===== config.mk =====
export PLATFORM = ihp-sg13g2
export DESIGN_NAME = dma_xfer_timing
export DESIGN_NICKNAME = d
export VERILOG_FILES = /design/src/rtl/dma_xfer_timing.sv
export SDC_FILE = /design/constraint.sdc
export NUM_CORES = 1
export LEC_CHECK = 0
export ABC_AREA = 0
export BUFFER_PORTS_ARGS = -buffer_cell sg13g2_buf_2
export CAP_MARGIN = 20
export CORE_ASPECT_RATIO = 1.4
export CORE_MARGIN = 22
export CORE_UTILIZATION = 50
export CTS_BUF_LIST = sg13g2_buf_4 sg13g2_buf_8 sg13g2_buf_16
export CTS_CLUSTER_DIAMETER = 200
export CTS_CLUSTER_SIZE = 6
export DETAILED_ROUTE_END_ITERATION = 10
export GPL_TIMING_DRIVEN = 0
export PLACE_DENSITY = 0.69
export SYNTH_ARGS = -nofsm -noshare
export SYNTH_HDL_FRONTEND = slang
export SYNTH_SLANG_ARGS = --single-unit

===== constraint.sdc =====
create_clock -name clk -period 4.7 [get_ports clk]
set_clock_uncertainty 0.2 [all_clocks]
set_input_delay 0.94 -clock clk [delete_from_list [all_inputs] [get_ports clk]]
set_output_delay 0.94 -clock clk [all_outputs]
set_load 0.02 [all_outputs]

===== src/rtl/dma_xfer_timing.sv =====
`timescale 1ns/1ps
`default_nettype none
// +----------------------------------------------------------------------------+
// | dma_xfer_timing : single-transfer bus timing engine, per-channel address/  |
// |                   count registers, strobes, DACK, EOP and TC status.       |
// | Revision 1.0                                                               |
// +----------------------------------------------------------------------------+
module dma_xfer_timing #(
    parameter int AW  = 16,
    parameter int NCH = 4
) (
    input  logic           clk,
    input  logic           reset_n,
    input  logic [NCH-1:0] dack_in,
    input  logic           hlda,
    input  logic           ready,
    input  logic           prog_we,
    input  logic [1:0]     prog_ch,
    input  logic [1:0]     prog_sel,
    input  logic [AW-1:0]  prog_data,
    input  logic           tc_clr,
    output logic           hrq,
    output logic [NCH-1:0] dack,
    output logic [AW-1:0]  addr,
    output logic           memr_n,
    output logic           memw_n,
    output logic           ior_n,
    output logic           iow_n,
    output logic           eop_n,
    output logic [NCH-1:0] tc_status,
    output logic           busy
);

    typedef enum logic [2:0] {
        SI = 3'd0,
        S0 = 3'd1,
        S1 = 3'd2,
        S2 = 3'd3,
        S3 = 3'd4,
        SW = 3'd5,
        S4 = 3'd6
    } state_e;

    state_e          state_q, state_d;
    logic [1:0]      ch_q, ch_d;
    logic            hrq_q, hrq_d;
    logic [NCH-1:0]  dack_q, dack_d;
    logic [AW-1:0]   addr_q, addr_d;
    logic            memr_q, memr_d, memw_q, memw_d;
    logic            ior_q, ior_d, iow_q, iow_d, eop_q, eop_d;
    logic [NCH-1:0]  tc_q, tc_d;
    logic [AW-1:0]   base_addr_q [NCH], base_addr_d [NCH];
    logic [AW-1:0]   base_cnt_q  [NCH], base_cnt_d  [NCH];
    logic [AW-1:0]   cur_addr_q  [NCH], cur_addr_d  [NCH];
    logic [AW-1:0]   cur_cnt_q   [NCH], cur_cnt_d   [NCH];
    logic [1:0]      mode_q      [NCH], mode_d      [NCH];

    logic [1:0]      w_first_ch;
    logic            w_locked;
    logic [NCH-1:0]  w_tc_set;
    logic [1:0]      w_mode;
    logic            w_wr_mode, w_rd_mode, w_rd_phase, w_wr_phase;

    always_ff @(posedge clk or negedge reset_n) begin
        if (!reset_n) begin
            state_q <= SI;
            ch_q    <= '0;
            hrq_q   <= 1'b0;
            dack_q  <= '0;
            addr_q  <= '0;
            memr_q  <= 1'b1;
            memw_q  <= 1'b1;
            ior_q   <= 1'b1;
            iow_q   <= 1'b1;
            eop_q   <= 1'b1;
            tc_q    <= '0;
            for (int i = 0; i < NCH; i++) begin
                base_addr_q[i] <= '0;
                base_cnt_q[i]  <= '0;
                cur_addr_q[i]  <= '0;
                cur_cnt_q[i]   <= '0;
                mode_q[i]      <= 2'b00;
            end
        end else begin
            state_q     <= state_d;
            ch_q        <= ch_d;
            hrq_q       <= hrq_d;
            dack_q      <= dack_d;
            addr_q      <= addr_d;
            memr_q      <= memr_d;
            memw_q      <= memw_d;
            ior_q       <= ior_d;
            iow_q       <= iow_d;
            eop_q       <= eop_d;
            tc_q        <= tc_d;
            base_addr_q <= base_addr_d;
            base_cnt_q  <= base_cnt_d;
            cur_addr_q  <= cur_addr_d;
            cur_cnt_q   <= cur_cnt_d;
            mode_q      <= mode_d;
        end
    end

    always_comb begin
        state_d     = state_q;
        ch_d        = ch_q;
        addr_d      = addr_q;
        base_addr_d = base_addr_q;
        base_cnt_d  = base_cnt_q;
        cur_addr_d  = cur_addr_q;
        cur_cnt_d   = cur_cnt_q;
        mode_d      = mode_q;
        w_tc_set    = '0;
        w_first_ch  = '0;

        for (int i = NCH - 1; i >= 0; i--) begin
            if (dack_in[i]) w_first_ch = 2'(i);
        end

        // In S0 the channel about to be latched is already protected.
        if (state_q == S0)
            w_locked = (|dack_in) && (prog_ch == w_first_ch);
        else
            w_locked = (state_q != SI) && (prog_ch == ch_q);

        if (prog_we && !w_locked) begin
            case (prog_sel)
                2'd0: begin
                    base_addr_d[prog_ch] = prog_data;
                    cur_addr_d[prog_ch]  = prog_data;
                end
                2'd1: begin
                    base_cnt_d[prog_ch] = prog_data;
                    cur_cnt_d[prog_ch]  = prog_data;
                end
                2'd2:    mode_d[prog_ch] = prog_data[1:0];
                default: ;
            endcase
        end

        case (state_q)
            SI: if (|dack_in) state_d = S0;
            S0: begin
                if (hlda) begin
                    if (|dack_in) begin
                        state_d = S1;
                        ch_d    = w_first_ch;
                        addr_d  = cur_addr_q[w_first_ch];
                    end else begin
                        state_d = SI;
                    end
                end
            end
            S1: state_d = S2;
            S2: state_d = S3;
            S3: state_d = ready ? S4 : SW;
            SW: if (ready) state_d = S4;
            S4: begin
                state_d = SI;
                if (cur_cnt_q[ch_q] == '0) begin
                    w_tc_set[ch_q]   = 1'b1;
                    cur_addr_d[ch_q] = base_addr_q[ch_q];
                    cur_cnt_d[ch_q]  = base_cnt_q[ch_q];
                end else begin
                    cur_addr_d[ch_q] = cur_addr_q[ch_q] + AW'(1);
                    cur_cnt_d[ch_q]  = cur_cnt_q[ch_q] - AW'(1);
                end
            end
            default: state_d = SI;
        endcase

        tc_d = (tc_clr ? '0 : tc_q) | w_tc_set;

        // Outputs are registered from the next state so they line up with it.
        w_mode     = mode_q[ch_d];
        w_wr_mode  = (w_mode == 2'b01);
        w_rd_mode  = (w_mode == 2'b10);
        w_rd_phase = (state_d == S2) || (state_d == S3) || (state_d == SW);
        w_wr_phase = (state_d == S3) || (state_d == SW);

        hrq_d  = (state_d != SI);
        dack_d = (state_d inside {S1, S2, S3, SW, S4}) ? (NCH'(1) << ch_d) : '0;
        ior_d  = !(w_wr_mode && w_rd_phase);
        memw_d = !(w_wr_mode && w_wr_phase);
        memr_d = !(w_rd_mode && w_rd_phase);
        iow_d  = !(w_rd_mode && w_wr_phase);
        eop_d  = !((state_d == S4) && (cur_cnt_q[ch_d] == '0));
    end

    assign hrq       = hrq_q;
    assign dack      = dack_q;
    assign addr      = addr_q;
    assign memr_n    = memr_q;
    assign memw_n    = memw_q;
    assign ior_n     = ior_q;
    assign iow_n     = iow_q;
    assign eop_n     = eop_q;
    assign tc_status = tc_q;
    assign busy      = (state_q != SI);

endmodule
`default_nettype wire


; ---- Word-level counts from Yosys, hierarchy flattened
; Cells that the tools add are included.
[op_classes]
add_sub_neg = 2
mul = 0
n_div = 0
order_cmp = 8
eq_ne = 17
shifts = 1
muxes = 64
bitwise_logic = 5
reduce_logical = 32
[op_table]
columns = op, count
row1 = 64-bit bitwise mux, 8
row2 = 64-bit two-way mux, 8
row3 = 16-bit two-way mux, 14
row4 = 16-bit binary-select mux with 2-bit select, 6
row5 = 16-bit demux with 2-bit select, 2
row6 = 16-bit logical NOT, 2
row7 = 2-bit two-way mux, 12
row8 = 3-bit equality test (second input constant), 6
row9 = 3-bit case mux with 6 select lines, 1
row10 = 16-bit by 1-bit adder with 16-bit output (second input constant), 1
row11 = 4-bit two-way mux, 4
row12 = 16-bit by 1-bit subtractor with 16-bit output (second input constant), 1
row13 = 3-bit by 2-bit equality test with 1-bit output (second input constant), 4
row14 = 3-bit >= comparator (second input constant), 4
row15 = 2-bit inverter with 3-bit output, 4
row16 = 1-bit logical AND, 11
row17 = 3-bit two-way mux, 3
row18 = 8-bit bitwise mux, 1
row19 = 1-bit logical NOT, 6
row20 = 3-bit by 1-bit less-than comparator with 1-bit output (second input constant), 2
row21 = 2-bit AND reduction, 3
row22 = 3-bit nonzero test, 2
row23 = 5-bit nonzero test, 1
row24 = 2-bit binary-select mux with 2-bit select, 1
row25 = other kinds (16), 22
[word_totals]
regBits = 299
latchBits = 0
ramBits = 0
mem_bits_ro = 0
output_inout_bits = 31
wordCells = 160
mem_count = 0

; ---- Logic depth before layout (Yosys ltp)
; Gate-level depths: netlist of run 1.
[logic_depth]
depth_word = 14
ltp_mapped = 13
ltp_nobuf = 7

; ---- Worst setup path before layout of run 1
; Ideal clock, no wire load.
[synth_path]
path_type = input-to-reg
from = input port prog_ch[1]
to = register cur_cnt_q[60] (netlist bit)
setup_ns = 0.122
arrival_time_ns = 2.226
required_ns = 4.378
setup_slack_ns = 2.153
cell_stages = 12
path_buffers = 5
path_cell_list = buf_2 > xor2_1 > nand3b_1 > and3_1 > a22oi_1 > buf_2 > buf_8 > nor4_1 > buf_4 > buf_8 > mux2_1 > mux2_1
[synth_rtl]
columns = item, line_no
row1 = start: declaration, 18  ; input logic [1:0] prog_ch,
row2 = end signal: assignment, 99  ; cur_cnt_q <= cur_cnt_d;
row3 = end: declaration, 55  ; logic [AW-1:0] cur_cnt_q [NCH], cur_cnt_d [NCH];

==> impl_results.md, run 1 <==
- Row count: 76
- Hold path startpoint: tc_status[3]
- Die W: 249.9 µm
- Max-fanout violation count: 0
- Kind of critical path: reg2reg
- Data arrival time at the worst-slack endpoint: 4.35 ns
- Overall fraction of global-route tracks in use: 11.08%
- TAP cells: 0
- TritonCTS Sinks: 299
- Unrepaired setup endpoints after global routing: no
- Detailed-route via count: 11430
- TritonRoute pass-1 iters: 5
- Tmin final: around 4.4 ns
- Maximum vdd drop: ~3300 µV
- TritonCTS Buffers: 59
- Share of the yosys chip area belonging to registers: 49.35%
- Sort of element at the end of the critical path: flop
- Cell types with the highest counts after synthesis: mux2_1, dfrbpq_1, mux4_1
- Drt first-iter violations: 773
- Total negative setup slack: 0 ns
- Number of antenna-violating nets in the routed design: 0
- Post-detailed-placement half-perimeter wirelength: 54400 µm
- Register clock-pin slew on the reported worst setup and hold paths: 0.02 ns
- Number of failing hold endpoints at the final stage: 0
- Synth Warn #: 1
- Max Freq: 227.8 MHz
- Area Growth Syn to Fin: 14.62%
- Number of antenna violations at the first check in global routing: 0
- Least-Margin Pin Slew: 0.5071 ns
- Remaining routing DRC violations: 0
- Worst slack after detailed placement: between 0.06 and 0.07 ns
- Syn_area_per_cell: approximately 24 µm²
- Yosys cell types: 36
- First-pass GRT wire length: between 100000 and 150000 µm
- Number of global-route vias before repair: 11860
- Floorplan die area: about 83000 µm²
- I/O Buffers: 46
- Total power density per cell area: 339.8 nW/µm²
- DR vias/cell: 7.643
- Timing startpoint of the critical path: ch_q[1]
- Global placer's final weighted congestion: 0.4940
- Leak: 1850 nW
- Worst R2R Start: ch_q[1]
- Result of the run: finished clean
- Biggest fanout along the worst timing path: 8
- Clock Tree Buf Depth: 3
- Share of the clock period used by the worst path: between 90% and 100%
- TritonCTS clock tree: built
- Relative contribution of the clock network to total power: 24.9%
- MaxCap Viol Count: 0
- Int Power: 8.746 mW
- Core Region: 59020 µm²
- Share of the synthesized area in the top cell type: 49.35%
- Filler cell count in the final layout: 2852
- Fraction of layout cells with a size suffix above 1: between 10% and 20%
- Net switching fraction of the power: 24.33%
- Clock latency reported for the late side of the worst-skew pair: 0.28 ns
- Sum of routed wire length over all layers: 70200 µm
- Post-cts repair resize count: 0
- Net count of the finished layout: roughly 1500
- Leading register cell type out of synthesis: dfrbpq_1
- Rel. slew slack: 79.78%
- Post-Syn Instances: 1251
- Synthesized Nets: 1281
- Number of register bits inferred by synthesis: approximately 300
- Diodes inserted: 0
- Chip height: 332.3 µm
- H-tree levels: 3
- Data required time at the worst endpoint: 4.66 ns
- Number of failing setup endpoints in the final timing report: 0
- Path category of the worst min-delay check: reg2reg
- Mapped Area: between 20000 and 30000 µm²
- # Post-CTS Setup Buffers: 0
- Initial Util: between 50% and 60%
- Average wire length per cell after detail routing: 46.93 µm
- Final Max Tran Viols: 0
- Number of ports placed on the die boundary: 61
- Clock root cell: buf_16
- Post-synth top area cell: dfrbpq_1
- Largest cells by area after synthesis: dfrbpq_1, mux2_1, mux4_1, buf_1, nor2_1
- Top-count cell post-synth: mux2_1
- Combinational share of power: 28.6%
- Overflow after GRT: 0
- Startpoint Class: flop
- Final setup slack of the worst path: 0.3102 ns
- Maximum number of pins on one net before global-route repair: 9
- Reg power frac: 46.5%
- Net switching power: ~2.8 mW
- Hold-fix buffers at CTS: 0
-- path summary, 6_finish.rpt --
path                            slack, ns             end  cells after the start
min in group asynchronous            1.06  cur_addr_q[25]                      3
worst min register to register       0.09    tc_status[3]                      2
worst max-delay path                 0.31  cur_addr_q[45]                     17
max in group asynchronous            2.50    cur_cnt_q[3]                      6
worst min-delay path                 0.09    tc_status[3]                      2
worst max register to register       0.31  cur_addr_q[45]                     17
-- power groups by stage --
stage                     combinational, mW  clock (mW)  sequential, mW
after floorplan                        2.45           0            5.25
after global placement                 3.15           0            5.41
after detailed placement               3.25           0            5.39
after CTS                              3.29        2.87            5.37
after global routing                   3.53        2.96            5.45
final                                  3.31        2.88            5.38
-- worst max-delay path, stage by stage, from the launching register on --
cell and delay, ns:
dfrbpq_1 0.21, buf_16 0.10, buf_16 0.07, buf_2 0.25, buf_16 0.15, buf_1 0.39, buf_8 0.20, buf_1 0.41
buf_2 0.22, buf_1 0.38, buf_2 0.23, buf_1 0.35, nor2_1 0.11, buf_2 0.12, buf_1 0.21, buf_1 0.21
buf_1 0.26, mux2_1 0.19
-- cells in the final DEF, fill, tap and decap left out, types with 13 or more instances in the layout --
| cell type | n |
|---|---|
| mux2_1 | 382 |
| buf_2 | 71 |
| or2_1 | 14 |
| nand2_1 | 27 |
| a21oi_2 | 13 |
| dfrbpq_1 | 299 |
| nor3_1 | 22 |
| nand2b_1 | 19 |
| buf_1 | 207 |
| mux4_1 | 80 |
| nor2_1 | 68 |
| buf_4 | 27 |
| nor4_1 | 27 |
| buf_16 | 69 |
| buf_8 | 17 |
| o21ai_1 | 21 |
| inv_1 | 22 |
-- per-layer routing --
metal | vias to the layer above | routed length (µm) | track usage, % | part of all wire [%]
Metal1 | 5351 | - | - | -
Metal2 | 5652 | 37450 | 28.89 | 53
Metal3 | 425 | 28170 | 15.91 | 40
Metal4 | 6 | 4524 | 0.9302 | 6.4
Metal5 | - | 60 | 0 | 0.085
-- kinds of logic after synthesis --
family | count (synthesis) | synth area share, %
buf+inv | 168 | 6.235
compound gates | 71 | 2.707
xor+xnor | 21 | 1.027
simple gates | 228 | 6.926
mux | 464 | 33.76
flops | 299 | 49.35
-- final cells by class --
class | count | area, µm² | share of cell area [%]
clock inverters | 1 | 5.443 | 0.01600
plain buffers | 147 | 1736 | 5.104
flip-flops and latches | 299 | 14650 | 43.06
clock buffers | 65 | 2948 | 8.667
repair buffers | 179 | 1384 | 4.069
multi-input cells | 784 | 13180 | 38.75
inverters | 21 | 114.3 | 0.3360
-- metrics by stage --
stage / instances / area (µm²) / power [mW] / utilization [%] / hold WS (ns)
floorplan: 1251 / 29680 / 7.703 / - / 0.08068
detailed placement: 1430 / 31060 / 8.642 / 52.63 / 0.08275
global route: 1496 / 34020 / 11.94 / 57.64 / 0.1130
global placement: 1297 / 30100 / 8.555 / 51.00 / 0.08247
finish: 1496 / 34020 / 11.56 / 57.64 / 0.09299
CTS: 1496 / 34020 / 11.53 / 57.64 / 0.09462
-- sequential cells by signal, summed over array words and instances (netlist names), 2 cells and up --
register,cells
addr,16
base_addr_q,64
base_cnt_q,64
dack,4
cur_cnt_q,64
ch_q,2
tc_status,4
cur_addr_q,64
mode_q,8
state_q,3
Power figures use the tool's default switching activity.
==> inputs of run 2 (changes only) <==
--- a/config.mk
+++ b/config.mk
@@ -15,8 +15,8 @@
 export CTS_CLUSTER_DIAMETER = 200
 export CTS_CLUSTER_SIZE = 6
 export DETAILED_ROUTE_END_ITERATION = 10
-export GPL_TIMING_DRIVEN = 0
 export PLACE_DENSITY = 0.69
+export SLEW_MARGIN = 10
 export SYNTH_ARGS = -nofsm -noshare
 export SYNTH_HDL_FRONTEND = slang
 export SYNTH_SLANG_ARGS = --single-unit
==> constraint.sdc (replaced) <==
create_clock -name clk -period 4.7 [get_ports clk]
set_clock_uncertainty 0.2 [all_clocks]
set_input_delay 0.47 -clock clk [delete_from_list [all_inputs] [get_ports clk]]
set_output_delay 0.47 -clock clk [all_outputs]
set_load 0.02 [all_outputs]
==> run 2 against run 1 <==
  * Core utilization is 2.2 points lower
  * Critical path depth is 7 lower
  * Clock-buffer cell count did not move
  * Cell count decreased by 6.3%
  * Hold slack better by 0.0030 ns
  * Maximum frequency up 32%
  * Setup slack better by 1.1 ns
  * Power decreased by 2.4%
  * Die area unchanged
  * First-iteration DRC count shrank 21%
  * Critical endpoint is now base_cnt_q[40]
==> impl_results.md, run 2 (synthesized netlist as in run 1, its figures left out) <==
- Result of the run: finished clean
- Row count: 76 (unchanged)
- Footprint of the flip-flops and latches: 14650 µm² (unchanged)
- Overall fraction of global-route tracks in use: 9.466% (-1.6 points)
- Final Max Tran Viols: 0 (unchanged)
- Hold-fix buffers at CTS: 0 (unchanged)
- Share of the core filled with cells: 55.40% (-2.2 points)
- Combinational share of power: 26.7% (-1.9 points)
- Biggest fanout along the worst timing path: 8 (unchanged)
- Leading cell types in the layout, fill and taps excluded: mux2_1, dfrbpq_1, buf_1
- Hold path startpoint: tc_status[1]
- Data required time at the worst endpoint: 4.65 ns (about the same)
- Number of global-route vias before repair: 11260 (-5.0%)
- Sum of routed wire length over all layers: 60180 µm (-14%)
- Register clock-pin slew on the reported worst setup and hold paths: 0.02 ns (about the same)
- # Post-CTS Setup Buffers: 0 (unchanged)
- Number of failing hold endpoints at the final stage: 0 (unchanged)
- Detailed-route via count: 10770 (-5.8%)
- Tmin final: 3.321 ns (-1.068 ns)
- Clock latency reported for the late side of the worst-skew pair: 0.28 ns (about the same)
- Diodes inserted: 0 (unchanged)
- Maximum vdd drop: 5007 µV (+53%)
- Path category of the worst min-delay check: reg2reg
- TritonRoute pass-1 iters: 4 (-1)
- Critical Path, Cell by Cell: buf_1 -> xor2_1 -> nand3b_1 -> and3_1 -> a22oi_1 -> buf_1 -> nor3_1 -> buf_1 -> buf_1 -> mux2_1
- Footprint of the multi-input gates: 13180 µm² (unchanged)
- Fraction of layout cells with a size suffix above 1: 10.41% (-3.2 points)
- Share of the clock period used by the worst path: 70.67% (-23 points)
- Kind of critical path: reg2reg
- Number of antenna violations at the first check in global routing: 0 (unchanged)
- Relative contribution of the clock network to total power: 25.5% (+0.6 points)
- Maximum number of pins on one net before global-route repair: 9 (unchanged)
- MaxCap Viol Count: 0 (unchanged)
- Endpoint of the worst hold-timing path: tc_status[1]
- Number of ports placed on the die boundary: 61 (unchanged)
- Post-cts repair resize count: 0 (unchanged)
- Average wire length per cell after detail routing: 42.92 µm (-8.5%)
- Chip height: 332.3 µm (unchanged)
- Number of failing setup endpoints in the final timing report: 0 (unchanged)
- Core Region: 59020 µm² (unchanged)
- H-tree levels: 3 (unchanged)
- Clock Tree Buf Depth: 3 (unchanged)
- Remaining routing DRC violations: 0 (unchanged)
- Net switching power: 2.707 mW (-3.8%)
- Cell count of the worst reg-to-reg path: 10 (-7)
- Reg-to-reg critical path endpoint: base_cnt_q[40]
- Least-Margin Pin Slew: 0.9234 ns (+0.4163 ns)
- Leak: 1903 nW (+2.9%)
- Clock root cell: buf_16
- Max-fanout violation count: 0 (unchanged)
- Data arrival time at the worst-slack endpoint: 3.27 ns (-1.08 ns)
- Sort of element at the end of the critical path: flop
- Area Growth Syn to Fin: 10.15%
- Startpoint Class: flop
- Fin area: 32690 µm² (-3.9%)
- I/O Buffers: 60 (+30%)
- TritonCTS Sinks: 299 (unchanged)
- Worst hold stages: 2 (unchanged)
- Setup slack, reg-to-reg: 1.38 ns (+1.07 ns)
- DR vias/cell: 7.683 (+0.52%)
- Die W: 249.9 µm (unchanged)
- Floorplan die area: 83040 µm² (unchanged)
- Reg power frac: 47.9% (+1.4 points)
- First-pass GRT wire length: 89040 µm (-12%)
- Int Power: 8.578 mW (-1.9%)
- Unrepaired setup endpoints after global routing: no
- Net count of the finished layout: 1427 (-6.2%)
- TAP cells: 0 (unchanged)
- Post-detailed-placement half-perimeter wirelength: 44990 µm (-17%)
- Total power density per cell area: 345.2 nW/µm² (+1.6%)
- Drt first-iter violations: 611 (-21%)
- Maximum cell stage delay along the critical path: 0.68 ns (+0.27 ns)
- Overflow after GRT: 0 (unchanged)
- Worst R2R Start: ch_q[1]
- Cell with the largest stage delay on the worst path: nor3_1
- Global placer's final weighted congestion: 0.4950 (+0.20%)
- TritonCTS clock tree: built
- Critical Path Most Common Cell: buf_1
- Rel. slew slack: 63.17% (-17 points)
- Total negative setup slack: 0 ns (unchanged)
- Number of antenna-violating nets in the routed design: 0 (unchanged)
- Max Freq: 301.1 MHz (+32%)
- TritonCTS Buffers: 59 (unchanged)
- Net switching fraction of the power: 23.98% (-0.35 points)
- Filler cell count in the final layout: 2934 (+2.9%)
- Initial Util: 50.29% (unchanged)
- Most common cell after layout, fill and taps aside: mux2_1
- Placed inst area: 29740 µm² (-4.3%)
[run 2: cell types whose count changed in the layout (fill, tap and decap cells not counted), sizes merged]
cell and change:
buf -94
[run 2: worst max-delay path, delay by kind of cell, from the launching register on]
family	cells	cell delay (ns)
muxes	1	0.20
buffers and inverters	4	1.16
and+or+nand+nor	3	0.94
DFF	1	0.34
xor gates and xnor gates	1	0.22
AOI/OAI and AO/OA	1	0.13
[run 2: per-stage QoR]
| stage | total power [mW] | instances | worst slack (ns) | hold WS (ns) |
|---|---|---|---|---|
| 6_report | 11.29 | 1402 | 1.379 | 0.09602 |
| 5_1_grt | 11.68 | 1402 | 1.269 | 0.1116 |
| 4_1_cts | 11.27 | 1402 | 1.475 | 0.09406 |
| 3_5_place_dp | 8.387 | 1336 | 1.525 | 0.08574 |
| 3_3_place_gp | 8.350 | 1336 | 1.599 | 0.07993 |
| 2_1_floorplan | 7.703 | 1251 | 2.623 | 0.08068 |
[run 2: how the worst max path moves through the flow]
stage                    start              to  slack (ns)
global placement    dack_in[2]   cur_cnt_q[43]        1.60
CTS                    ch_q[1]   cur_cnt_q[43]        1.47
global route           ch_q[1]  base_cnt_q[37]        1.27
floorplan           prog_ch[1]   cur_cnt_q[60]        2.62
detailed placement     ch_q[0]  cur_addr_q[43]        1.52
finish                 ch_q[1]  base_cnt_q[40]        1.38
[run 2: area by class of cell]
cell class | instances | area share (%)
multi-input combinational | 784 | 40.32
clock inverter | 1 | 0.01665
timing repair buffer | 232 | 5.489
clock buffer | 65 | 9.018
inverter | 21 | 0.3496
sequential | 299 | 44.80
[run 2: layer usage]
| layer | up-vias | global-route usage [%] | wire length, µm |
|---|---|---|---|
| Metal1 | 5155 | - | - |
| Metal2 | 5346 | 24.19 | 32330 |
| Metal3 | 266 | 14.43 | 25950 |
| Metal4 | 4 | 0.2234 | 1867 |
| Metal5 | - | 0 | 32 |
[run 2: power groups by stage]
stage                     Combinational [mW]  Clock (mW)  Sequential [mW]
after floorplan                         2.45           0             5.25
after CTS                               3.00        2.87             5.40
after global placement                  2.95           0             5.40
final                                   3.01        2.87             5.40
after detailed placement                2.97           0             5.42
after global routing                    3.23        2.97             5.48
